<file path="src/rtl/fetch_unit_pkg.sv">
// fetch_unit_pkg
// Constants shared by the instruction fetch stage and its output buffer:
// datapath width, default reset PC, instruction width and the NOP encoding
// used when inspecting the pipeline in a debugger.
`timescale 1ns/1ps
package fetch_unit_pkg;

    localparam int REG_WIDTH   = 32;
    localparam int INSTR_WIDTH = 32;

    localparam logic [REG_WIDTH-1:0]   RESET_PC_DEFAULT = 32'h0000_0000;
    localparam logic [INSTR_WIDTH-1:0] NOP_INSTR        = 32'h0000_0013;

    // Width of an occupancy counter able to hold 0..depth inclusive.
    function automatic int count_width(input int depth);
        return $clog2(depth) + 1;
    endfunction

endpackage

</file>
<file path="src/rtl/fetch_fifo.sv">
// fetch_fifo
// Small synchronous FIFO buffering fetched {pc, instr} pairs in front of
// decode. The head is presented combinationally; an empty FIFO presents
// all-zero data so the outputs are defined straight out of reset.
//
// Ports:
//   clk    in   system clock, rising edge
//   rst_n  in   asynchronous active-low reset
//   flush  in   drop all entries; wins over push and pop in the same cycle
//   push   in   write wdata at the tail
//   wdata  in   entry to write
//   pop    in   remove the head entry
//   rdata  out  head entry (zero when empty)
//   count  out  number of valid entries, 0..DEPTH
`timescale 1ns/1ps
module fetch_fifo
    import fetch_unit_pkg::*;
#(
    parameter int WIDTH = 64,
    parameter int DEPTH = 2
) (
    input  logic                          clk,
    input  logic                          rst_n,
    input  logic                          flush,
    input  logic                          push,
    input  logic [WIDTH-1:0]              wdata,
    input  logic                          pop,
    output logic [WIDTH-1:0]              rdata,
    output logic [count_width(DEPTH)-1:0] count
);

    localparam int AW = $clog2(DEPTH);
    localparam int CW = count_width(DEPTH);

    logic [WIDTH-1:0] mem [DEPTH];
    logic [AW-1:0]    wr_ptr_reg;
    logic [AW-1:0]    rd_ptr_reg;
    logic [CW-1:0]    count_reg;
    logic             do_push;
    logic             do_pop;

    // Guards keep the pointers coherent even if a caller misbehaves.
    assign do_push = push & ~flush & (count_reg != CW'(DEPTH));
    assign do_pop  = pop  & ~flush & (count_reg != '0);

    // Storage carries no reset; the empty gate on rdata hides stale words.
    always_ff @(posedge clk) begin
        if (do_push) begin
            mem[wr_ptr_reg] <= wdata;
        end
    end

    // DEPTH is a power of two, so the pointers wrap naturally.
    always_ff @(posedge clk or negedge rst_n) begin
        if (!rst_n) begin
            wr_ptr_reg <= '0;
            rd_ptr_reg <= '0;
            count_reg  <= '0;
        end else if (flush) begin
            wr_ptr_reg <= '0;
            rd_ptr_reg <= '0;
            count_reg  <= '0;
        end else begin
            if (do_push) begin
                wr_ptr_reg <= wr_ptr_reg + 1'b1;
            end
            if (do_pop) begin
                rd_ptr_reg <= rd_ptr_reg + 1'b1;
            end
            case ({do_push, do_pop})
                2'b10:   count_reg <= count_reg + 1'b1;
                2'b01:   count_reg <= count_reg - 1'b1;
                default: count_reg <= count_reg;
            endcase
        end
    end

    assign rdata = (count_reg == '0) ? '0 : mem[rd_ptr_reg];
    assign count = count_reg;

endmodule

</file>
<file path="src/rtl/fetch_unit.sv">
// fetch_unit
// Instruction fetch stage in front of a synchronous instruction memory with
// one cycle of read latency. Holds the fetch PC, issues word addresses,
// captures the returning word one edge later and buffers {pc, instr} pairs
// for decode behind a valid/ready handshake. A redirect flushes the buffer
// and drops any in-flight response.
//
// Ports:
//   clk             in   system clock, rising edge
//   rst_n           in   asynchronous active-low reset
//   iaddr           out  word address to memory (fetch_pc >> 2)
//   idata           in   memory read data, valid the cycle after iaddr sampled
//   fetch_en        in   0 = issue no new requests (in-flight still completes)
//   redirect_valid  in   single-cycle redirect request
//   redirect_pc     in   redirect target byte address, bits [1:0] ignored
//   instr_valid     out  buffer head valid
//   instr_ready     in   decode accepts the head
//   instr           out  instruction word at the head
//   instr_pc        out  byte PC of the head
`timescale 1ns/1ps
module fetch_unit
    import fetch_unit_pkg::*;
#(
    parameter int                  REG_SIZE   = REG_WIDTH,
    parameter logic [REG_SIZE-1:0] RESET_PC   = RESET_PC_DEFAULT,
    parameter int                  FIFO_DEPTH = 2
) (
    input  logic                clk,
    input  logic                rst_n,
    output logic [REG_SIZE-1:0] iaddr,
    input  logic [REG_SIZE-1:0] idata,
    input  logic                fetch_en,
    input  logic                redirect_valid,
    input  logic [REG_SIZE-1:0] redirect_pc,
    output logic                instr_valid,
    input  logic                instr_ready,
    output logic [REG_SIZE-1:0] instr,
    output logic [REG_SIZE-1:0] instr_pc
);

    localparam int CW = count_width(FIFO_DEPTH);

    logic [REG_SIZE-1:0]   fetch_pc_reg;
    logic [REG_SIZE-1:0]   req_pc_reg;
    logic                  inflight_reg;

    logic [CW-1:0]         fifo_count;
    logic [2*REG_SIZE-1:0] fifo_head;
    logic                  pop;
    logic                  fifo_pop;
    logic                  push;
    logic                  issue;
    logic [CW:0]           occupancy;

    assign pop = instr_valid & instr_ready;

    // Slots already claimed once this edge's pop is taken into account.
    // Issuing only while this is below the depth means every response that
    // comes back one edge later always has room in the buffer.
    assign occupancy = {1'b0, fifo_count}
                     + {{CW{1'b0}}, inflight_reg}
                     - {{CW{1'b0}}, pop};

    assign issue    = fetch_en & ~redirect_valid & (occupancy < (CW+1)'(FIFO_DEPTH));
    assign push     = inflight_reg & ~redirect_valid;
    // A handshake during a redirect is still consumed by decode; the flush
    // clears the buffer regardless, so the pop itself is simply dropped.
    assign fifo_pop = pop & ~redirect_valid;

    always_ff @(posedge clk or negedge rst_n) begin
        if (!rst_n) begin
            fetch_pc_reg <= RESET_PC;
            req_pc_reg   <= '0;
            inflight_reg <= 1'b0;
        end else if (redirect_valid) begin
            fetch_pc_reg <= redirect_pc & ~REG_SIZE'(3);
            inflight_reg <= 1'b0;
        end else begin
            inflight_reg <= issue;
            if (issue) begin
                req_pc_reg   <= fetch_pc_reg;
                fetch_pc_reg <= fetch_pc_reg + REG_SIZE'(4);
            end
        end
    end

    fetch_fifo #(
        .WIDTH (2*REG_SIZE),
        .DEPTH (FIFO_DEPTH)
    ) u_fifo (
        .clk   (clk),
        .rst_n (rst_n),
        .flush (redirect_valid),
        .push  (push),
        .wdata ({req_pc_reg, idata}),
        .pop   (fifo_pop),
        .rdata (fifo_head),
        .count (fifo_count)
    );

    assign iaddr       = fetch_pc_reg >> 2;
    assign instr_valid = (fifo_count != '0);
    assign instr       = fifo_head[REG_SIZE-1:0];
    assign instr_pc    = fifo_head[2*REG_SIZE-1:REG_SIZE];

endmodule

</file>
<file path="config.mk">
export PLATFORM = asap7
export DESIGN_NAME = fetch_unit
export DESIGN_NICKNAME = d
export VERILOG_FILES = /design/src/rtl/fetch_unit_pkg.sv /design/src/rtl/fetch_fifo.sv /design/src/rtl/fetch_unit.sv
export SDC_FILE = /design/constraint.sdc
export NUM_CORES = 1
export LEC_CHECK = 0
export BUFFER_PORTS_ARGS = -buffer_cell BUFx2_ASAP7_75t_R
export CAP_MARGIN = 10
export CORE_ASPECT_RATIO = 1.4
export CORE_UTILIZATION = 50
export CORNER = WC
export DETAILED_ROUTE_END_ITERATION = 8
export PLACE_DENSITY_LB_ADDON = 0.3
export REMOVE_ABC_BUFFERS = 1
export SETUP_SLACK_MARGIN = 5.0
export SLEW_MARGIN = 20
export SYNTH_ARGS = -nofsm -noshare
export SYNTH_HDL_FRONTEND = slang
export SYNTH_SLANG_ARGS = --single-unit
</file>
<file path="constraint.sdc">
# times in ps, capacitances in fF
create_clock -name clk -period 550 [get_ports clk]
set_clock_uncertainty 5 [all_clocks]
set_input_delay 0 -clock clk [delete_from_list [all_inputs] [get_ports clk]]
set_output_delay 0 -clock clk [all_outputs]
set_load 1 [all_outputs]
</file>
==> results of run 1 <==
==> how the worst min path moves through the flow <==
stage / to / slack (ps) / cells after the start
after floorplan: fetch_pc_reg[10] / -33 / 0
after global placement: u_fifo.mem[0][15] / 35 / 2
after detailed placement: u_fifo.mem[0][23] / 35 / 2
after CTS: fetch_pc_reg[7] / 0.2 / 6
after global routing: u_fifo.mem[0][12] / -0.6 / 6
final: u_fifo.count[0] / 5 / 5
==> area by class of cell <==
class / count / area, um^2
Fill cell: 1380 / 93.7
Sequential cell: 189 / 60.8
Timing Repair Buffer: 450 / 33.4
Tap cell: 142 / 4.14
Clock inverter: 7 / 0.554
Tie cell: 69 / 3.02
Multi-Input combinational cell: 589 / 58.4
Inverter: 107 / 4.71
Clock buffer: 25 / 5.29
==> timing repair <==
| item | 4_1_cts | 5_1_grt |
|---|---|---|
| setup endpoints to repair | 0 | 2 |
| hold buffers | 260 | 11 |
| setup buffers | 0 | 0 |
| hold endpoints to repair | 148 | 11 |
==> cells in the final DEF, fill, tap and decap left out, types with 8 or more instances in the layout <==
cell type	n
BUFx10	17
OA21x2	58
OR4x1	9
OA211x2	63
AO221x1	9
AND2x2	70
BUFx3	8
TIEHIx1	65
AO21x1	99
NAND2x1	118
AO32x1	11
NOR2x1	40
DFFHQNx1	124
OR3x1	19
DFFASRHQNx1	65
BUFx2	436
INVx1	106
AOI21x1	37
AND3x1	12
==> logic make-up after synthesis <==
family          count (synthesis)  synth area share (%)
compound gates                290                  23.1
xor+xnor                        3                 0.370
other cells                     2                0.0653
buf+inv                       241                  11.0
simple gates                  296                  20.1
flops                         189                  45.4
==> per-stage QoR <==
stage	total power, W	hold slack (ps)	setup TNS [ps]
floorplan	0.000647	-33.2	-51983
finish	0.00100	4.52	0
CTS	0.00100	0.178	0
global placement	0.000689	35.2	0
global route	0.00103	-0.592	0
detailed placement	0.000692	35.4	0
==> power groups by stage <==
stage                     Combinational, W  Sequential (W)  Clock [W]
after floorplan                   0.000163        0.000484          0
after global placement            0.000205        0.000484          0
after detailed placement          0.000207        0.000485          0
after CTS                         0.000244        0.000476   0.000282
after global routing              0.000262        0.000481   0.000291
final                             0.000247        0.000476   0.000279
==> routing by layer <==
layer  up-vias  share of wire (%)  track usage, %
M1        4068                  -               -
M2        5531                 36            22.2
M3         551                 53            22.9
M4         101                8.5            2.55
M5           0                3.2            2.91
M6           0                  0               0
M7           -                  0               0
==> synthesized netlist by cell type (6+ instances only) <==
cell | instances | area [um^2]
AND3x1 | 12 | 1.05
DFFASRHQNx1 | 65 | 24.6
AOI21x1 | 37 | 4.32
OR5x1 | 6 | 0.700
AND2x2 | 70 | 6.12
AND4x1 | 6 | 0.612
OR4x1 | 9 | 0.919
NAND2x1 | 118 | 10.3
OR3x1 | 20 | 1.75
AO21x1 | 99 | 8.66
OA211x2 | 63 | 7.35
INVx1 | 106 | 4.64
AO32x1 | 11 | 1.28
AO221x1 | 9 | 1.31
BUFx2 | 126 | 9.19
NOR3x1 | 7 | 1.12
OR2x2 | 6 | 0.525
DFFHQNx1 | 124 | 36.2
NOR2x1 | 40 | 3.50
OA21x2 | 58 | 5.92
==> critical path, stage by stage (launching register included) <==
cell and delay (ps):
DFFASRHQNx1 116, OR5x1 112, OR2x4 91, OR5x1 85, AOI211x1 23, AO221x1 40, BUFx2 28
==> results.json, run 1 <==
{
  "outcome": "finished clean",
  "ctsRootBufferMaster": "BUFx4",
  "ys.warnings.count": 1,
  "m2_length_um": 1030,
  "first_global_vias": 9698,
  "min_period_ps": 535,
  "power.internal_w": 0.000732,
  "die_area_um2": 338,
  "core-area_um2": 264,
  "fin_cells": 1578,
  "wl_m3_um": 1520,
  "area_delta_synth_final_pct": 27.1,
  "gp_congestion": 0.567,
  "cts_tree": "done",
  "p_comb_share_pct": 24.6,
  "tightest_slew_ps": 235,
  "switching_share_pct": 26.8,
  "ios": 166,
  "seq_power_share_pct": 47.5,
  "hp-class": "in2reg",
  "r2r_slack_ps": 15,
  "startpoint_type": "flop",
  "track_usage_pct": 10.4,
  "reg2reg_depth": 6,
  "synth.avg_cell_area_um2": 0.131,
  "dr.first_iter.drc_count": 219,
  "cts.sinks": 189,
  "max_slew_margin_pct": 26.7,
  "vias_per_cell": 6.50,
  "p_switching_w": 0.000268,
  "critical_path_class": "reg2reg",
  "largest_reg_flops": 124,
  "antenna_cells": 0,
  "async_reset_ff_share_pct": 34.4,
  "cts_buffers": 17,
  "ant_nets": 0,
  "hpwl_um": 1780,
  "wl_m4_um": 244,
  "leakage_nw": 1950,
  "critPathLaunch": "fetch_pc_reg[5]",
  "postPlaceCellArea_um2": 145,
  "setup_violations": 0,
  "die_y_um": 21.4,
  "worstPathArrival_ps": 624,
  "post_drt_wl_per_cell_um": 1.83,
  "synth_area_um2": 134,
  "die_x_um": 15.8,
  "cp-end-kind": "flop",
  "wl_um": 2880,
  "peakVddDrop_uv": 2390,
  "final_cell_area_um2": 170,
  "cts.clk_slew.worst_paths_ps": 28,
  "rsz0062_at_grt": "false",
  "grt-ovfl-total": 0,
  "crit_fanout": 19,
  "max_freq_ghz": 1.87,
  "hp-start": "redirect_valid",
  "grt_pass1_wl_um": 4610,
  "start_util_pct": 50.8,
  "utilization_pct": 64.5,
  "synth_cells": 1021,
  "powerDensity_nw_per_um2": 5880,
  "cp.required_ps": 638,
  "drv_slew": 0,
  "regToRegEndpoint": "fetch_pc_reg[14]",
  "maxCapViolCount": 0,
  "drcViolationCount": 0,
  "grt_max_degree": 70,
  "firstDrtPassIters": 4,
  "rows": 71,
  "cts_buffer_depth": 2,
  "power_frac_clock_pct": 27.8,
  "synth-seq-cells": 189,
  "vias": 10300,
  "dp.cells": 1275,
  "ys_types": 35,
  "min_period_over_period_pct": 97.3,
  "synthFlopType": "DFFHQNx1",
  "finalWorstSetupSlack_ps": 14.7,
  "cp-endpoint": "fetch_pc_reg[14]",
  "port_buffers": 159,
  "hold_viol_final": 0,
  "r2r_start": "fetch_pc_reg[5]",
  "clkLatencyLatePin_ps": 128,
  "nets": 1492,
  "yosysSeqAreaShare_pct": 45.4,
  "drive_above_1_share_pct": 48.0,
  "place_ws_ps": 47.2,
  "cts_max_level": 4
}
(Power assumes the default switching activity.)
==> run 2: changes to the inputs <==
BUFFER_PORTS_ARGS = unset   (was -buffer_cell BUFx2_ASAP7_75t_R)
DONT_BUFFER_PORTS = 1   (was unset)
==> run 2 against run 1 <==
Compared with the run above: largest cell class unchanged; combinational power decreased by 8.5%; clock power up 5%; cell count shrank 4.3%; count of clock-buffer cells in the layout is 3 higher; critical path type unchanged; worst setup slack better by 5.8 ps; register-to-register slack better by 6 ps; sequential power about the same; die area unchanged; largest power group unchanged; hold slack better by 0.31 ps.
==> results.json, run 2 (synthesized netlist as in run 1, its figures left out) <==
{
  "whs_ps": 4.83,
  "die_x_um": 15.8,
  "rsz0062_at_grt": "false",
  "cts_tree": "done",
  "grt_max_degree": 66,
  "powerDensity_nw_per_um2": 6000,
  "wl_um": 3000,
  "vias_per_cell": 6.74,
  "firstDrtPassIters": 4,
  "cts_max_level": 4,
  "hold_viol_final": 0,
  "setup_tns_ps": 0,
  "critical_path_class": "reg2reg",
  "antenna_cells": 0,
  "max_freq_ghz": 1.89,
  "largest_reg_flops": 124,
  "drcViolationCount": 0,
  "hp-class": "in2reg",
  "cp-end-kind": "flop",
  "max_slew_margin_pct": 27.0,
  "post_drt_wl_per_cell_um": 1.99,
  "worstPathArrival_ps": 617,
  "grt_pass1_wl_um": 4400,
  "min_period_over_period_pct": 96.3,
  "setup_violations": 0,
  "layout_commonest_cell": "BUFx2",
  "clkLatencyLatePin_ps": 126,
  "die_area_um2": 338,
  "area_delta_synth_final_pct": 23.7,
  "cts_buffers": 17,
  "grt-ovfl-total": 0,
  "final_cell_mix": "BUFx2 (370), DFFHQNx1 (124), NAND2x1 (118)",
  "leakage_nw": 1870,
  "track_usage_pct": 10.1,
  "cts_buffer_depth": 2,
  "ios": 166,
  "cts.clk_slew.worst_paths_ps": 25,
  "min_period_ps": 530,
  "cp.required_ps": 638,
  "hpwl_um": 1790,
  "nets": 1424,
  "ctsRootBufferMaster": "BUFx4",
  "cts.sinks": 189,
  "startpoint_type": "flop",
  "rows": 71,
  "maxCapViolCount": 0,
  "tightest_slew_ps": 234,
  "die_y_um": 21.4,
  "fillCellCount": 1281,
  "drive_above_1_share_pct": 45.4,
  "first_global_vias": 8798,
  "core-area_um2": 264,
  "utilization_pct": 62.8,
  "start_util_pct": 50.8,
  "port_buffers": 0,
  "outcome": "finished clean",
  "gp_congestion": 0.553,
  "vias": 10200,
  "drv_slew": 0,
  "finalWorstSetupSlack_ps": 20.5,
  "crit_fanout": 19,
  "ant_nets": 0,
  "peakVddDrop_uv": 2890,
  "place_ws_ps": 49.6,
  "dr.first_iter.drc_count": 193
}
## run 2: cell types whose count changed in the layout (fill, tap and decap cells not counted), moves of 2 or more
cell / previous run / this run
BUFx2: 436 / 370
BUFx6f: 7 / 2
BUFx5: 1 / 5
BUFx3: 8 / 5
BUFx4f: 1 / 4
INVx3: 6 / 3
BUFx8: 0 / 2
## run 2: final timing paths
path / from / to / slack (ps) / cells past startpoint
setup / recovery: fetch_pc_reg[3] / fetch_pc_reg[26] / 20 / 6
hold / removal: redirect_pc[7] / fetch_pc_reg[7] / 5 / 6
setup reg to reg: fetch_pc_reg[3] / fetch_pc_reg[26] / 20 / 6
hold reg to reg: u_fifo.mem[0][57] / u_fifo.mem[0][57] / 74 / 1
max in group asynchronous: rst_n / req_pc_reg[6] / 445 / 7
min in group asynchronous: rst_n / req_pc_reg[16] / 28 / 7
## run 2: through the flow
| step | instances | total power [W] | instance area [um^2] |
|---|---|---|---|
| 6_report | 1510 | 0.000995 | 166 |
| 5_1_grt | 1510 | 0.00102 | 166 |
| 4_1_cts | 1384 | 0.000983 | 156 |
| 3_5_place_dp | 1119 | 0.000667 | 133 |
| 3_3_place_gp | 1119 | 0.000664 | 133 |
| 2_1_floorplan | 954 | 0.000647 | 127 |
## run 2: layer usage
layer	routed length [um]	track usage [%]	vias to the layer above	part of all wire (%)
M1	-	-	3931	-
M2	1030	20.9	5487	34
M3	1580	21.8	644	53
M4	289	3.33	111	9.6
M5	102	2.97	0	3.4
M6	0	0	0	0
M7	0	0	-	0
## run 2: power breakdown
part           internal [W]  switching (W)
Sequential         0.000428      0.0000481
Clock              0.000176       0.000116
Combinational      0.000123       0.000101
Total              0.000727       0.000266
## run 2: what timing repair did
item | 4_1_cts | 5_1_grt
endpoints found under the setup margin | 0 | 2
setup buffers | 0 | 1
hold buffers | 233 | 125
endpoints found under the hold margin | 223 | 80
## run 2: cell type report
cell class                      instances  area, um^2  area share [%]
Clock buffer                           28        5.83            3.52
Clock inverter                          4       0.365           0.220
Inverter                              107        4.71            2.84
Multi-Input combinational cell        589        58.3            35.2
Sequential cell                       189        60.8            36.7
Tap cell                              142        4.14            2.50
Tie cell                               69        3.02            1.82
Timing Repair Buffer                  382        28.5            17.2
## run 2: worst max-delay path, stage by stage, from the launching register on
cell,delay [ps]
DFFASRHQNx1,107
OR5x1,104
OR2x2,92
NOR3x1,65
AND4x1,55
AO221x1,30
BUFx2,29
==> run 3: changes to the inputs <==
PLACE_DENSITY = 0.74   (was unset)
PLACE_DENSITY_LB_ADDON = unset   (was 0.3)
==> run 3 against run 2 <==
Compared with the run above: die area unchanged; cell count increased by 1.1%; hold slack got worse by 3.2 ps; clock power decreased by 16%; wire length increased by 1.6%; critical path depth increased by 2; non-clock buffer count increased by 16; critical path type unchanged; largest cell class unchanged; largest power group unchanged.
==> results.json, run 3 (synthesized netlist as in run 1, its figures left out) <==
{
  "outcome": "finished clean",
  "gp_congestion": 0.543,
  "firstDrtPassIters": 6,
  "powerDensity_nw_per_um2": 5720,
  "final_cell_area_um2": 166,
  "grt_max_degree": 66,
  "cts_buffers": 17,
  "wl_um": 3050,
  "hp-class": "in2async",
  "vias_per_cell": 6.77,
  "switching_share_pct": 28.0,
  "dr.first_iter.drc_count": 174,
  "drcViolationCount": 0,
  "antenna_cells": 0,
  "tightest_slew_ps": 219,
  "cts_buffer_depth": 2,
  "die_y_um": 21.4,
  "max_slew_margin_pct": 31.7,
  "p_switching_w": 0.000265,
  "layout_commonest_cell": "BUFx2",
  "cp_top_family": "buffers and inverters",
  "postPlaceCellArea_um2": 133,
  "die_x_um": 15.8,
  "min_period_over_period_pct": 97.8,
  "start_util_pct": 50.8,
  "largest_reg_flops": 124,
  "cp.required_ps": 664,
  "critical_path_class": "reg2reg",
  "final_cell_mix": "BUFx2 (388), DFFHQNx1 (124), NAND2x1 (118)",
  "hpwl_um": 1760,
  "core-area_um2": 264,
  "rows": 71,
  "grt-ovfl-total": 0,
  "cts.sinks": 189,
  "cp-end-kind": "flop",
  "nets": 1440,
  "grt_pass1_wl_um": 4380,
  "utilization_pct": 62.7,
  "startpoint_type": "flop",
  "vias": 10300,
  "post_drt_wl_per_cell_um": 2.00,
  "maxCapViolCount": 0,
  "critPathBufInv": 4,
  "track_usage_pct": 10.0,
  "leakage_nw": 1860,
  "ios": 166,
  "seq_power_share_pct": 50.4,
  "critPathMaxStageDelay_ps": 124,
  "drv_slew": 0,
  "p_total_w": 0.000948,
  "cts.clk_slew.worst_paths_ps": 28,
  "area_delta_synth_final_pct": 23.6,
  "drive_above_1_share_pct": 46.0,
  "cts_tree": "done",
  "die_area_um2": 338,
  "power.internal_w": 0.000680,
  "p_comb_share_pct": 23.8,
  "ant_nets": 0,
  "min_period_ps": 538,
  "setup_violations": 0,
  "crit_fanout": 52,
  "dp.cells": 1118,
  "cts_max_level": 4,
  "power_frac_clock_pct": 25.8,
  "peakVddDrop_uv": 2200,
  "fin_cells": 1526,
  "hold_viol_final": 0,
  "first_global_vias": 9043,
  "path_cells": "INVx1 > AO21x1 > NOR3x1 > BUFx6f > AND2x2 > BUFx2 > AO21x1 > BUFx2",
  "worstPathArrival_ps": 652,
  "max_freq_ghz": 1.86,
  "port_buffers": 0,
  "crit_slowest_cell": "DFFASRHQNx1",
  "ctsRootBufferMaster": "BUFx4",
  "clkLatencyLatePin_ps": 129
}
==> run 3: changes by cell type in the layout (fill, tap and decap cells not counted), moves of 2 or more <==
cell | previous run | this run
BUFx10 | 16 | 18
BUFx2 | 370 | 388
BUFx24 | 4 | 0
BUFx5 | 5 | 0
BUFx6f | 2 | 5
INVx3 | 3 | 5
==> run 3: worst paths after layout <==
check,slack (ps),cells past startpoint,to,from
max,12,8,u_fifo.mem[1][10],u_fifo.count[1]
min reg2reg,74,1,u_fifo.mem[0][34],u_fifo.mem[0][34]
max in group asynchronous,474,6,u_fifo.rd_ptr_reg,rst_n
min in group clk,4,6,u_fifo.mem[0][24],idata[24]
min,2,6,req_pc_reg[17],rst_n
max reg2reg,12,8,u_fifo.mem[1][10],u_fifo.count[1]
==> run 3: final cells by class <==
class	count	area (um^2)
Tap cell	142	4.14
Clock buffer	24	4.30
Clock inverter	8	0.685
Inverter	107	4.71
Fill cell	1250	98.4
Multi-Input combinational cell	589	58.3
Timing Repair Buffer	398	29.6
Sequential cell	189	60.8
Tie cell	69	3.02
==> run 3: power by group through the flow <==
stage / Combinational, W / Clock, W / Sequential [W]
after floorplan: 0.000163 / 0 / 0.000484
after global placement: 0.000178 / 0 / 0.000485
after detailed placement: 0.000180 / 0 / 0.000486
after CTS: 0.000208 / 0.000248 / 0.000477
after global routing: 0.000238 / 0.000258 / 0.000482
final: 0.000225 / 0.000245 / 0.000478
==> run 3: metal layers <==
metal / wire length (um) / GRT usage (%)
M3: 1590 / 21.6
M4: 320 / 3.24
M5: 108 / 2.96
M2: 1020 / 20.8
M7: 0 / 0
M6: 0 / 0
==> run 3: metrics by stage <==
step                hold slack, ps  setup WS [ps]  TNS [ps]
finish                        1.62           11.9         0
global route                -0.871          -1.60     -1.60
CTS                          -88.8           15.6         0
detailed placement           -31.2           51.2         0
global placement             -30.7           54.9         0
floorplan                    -33.2           -360    -51983
==> run 3: worst min-delay path: stages <==
cell   delay, ps
BUFx2         19
BUFx2         23
BUFx2         23
BUFx8         28
BUFx2         24
BUFx8         65
==> run 3: what timing repair did <==
item,CTS,global route
setup buffers,0,3
hold buffers,233,140
endpoints found under the hold margin,230,87
endpoints found under the setup margin,0,9
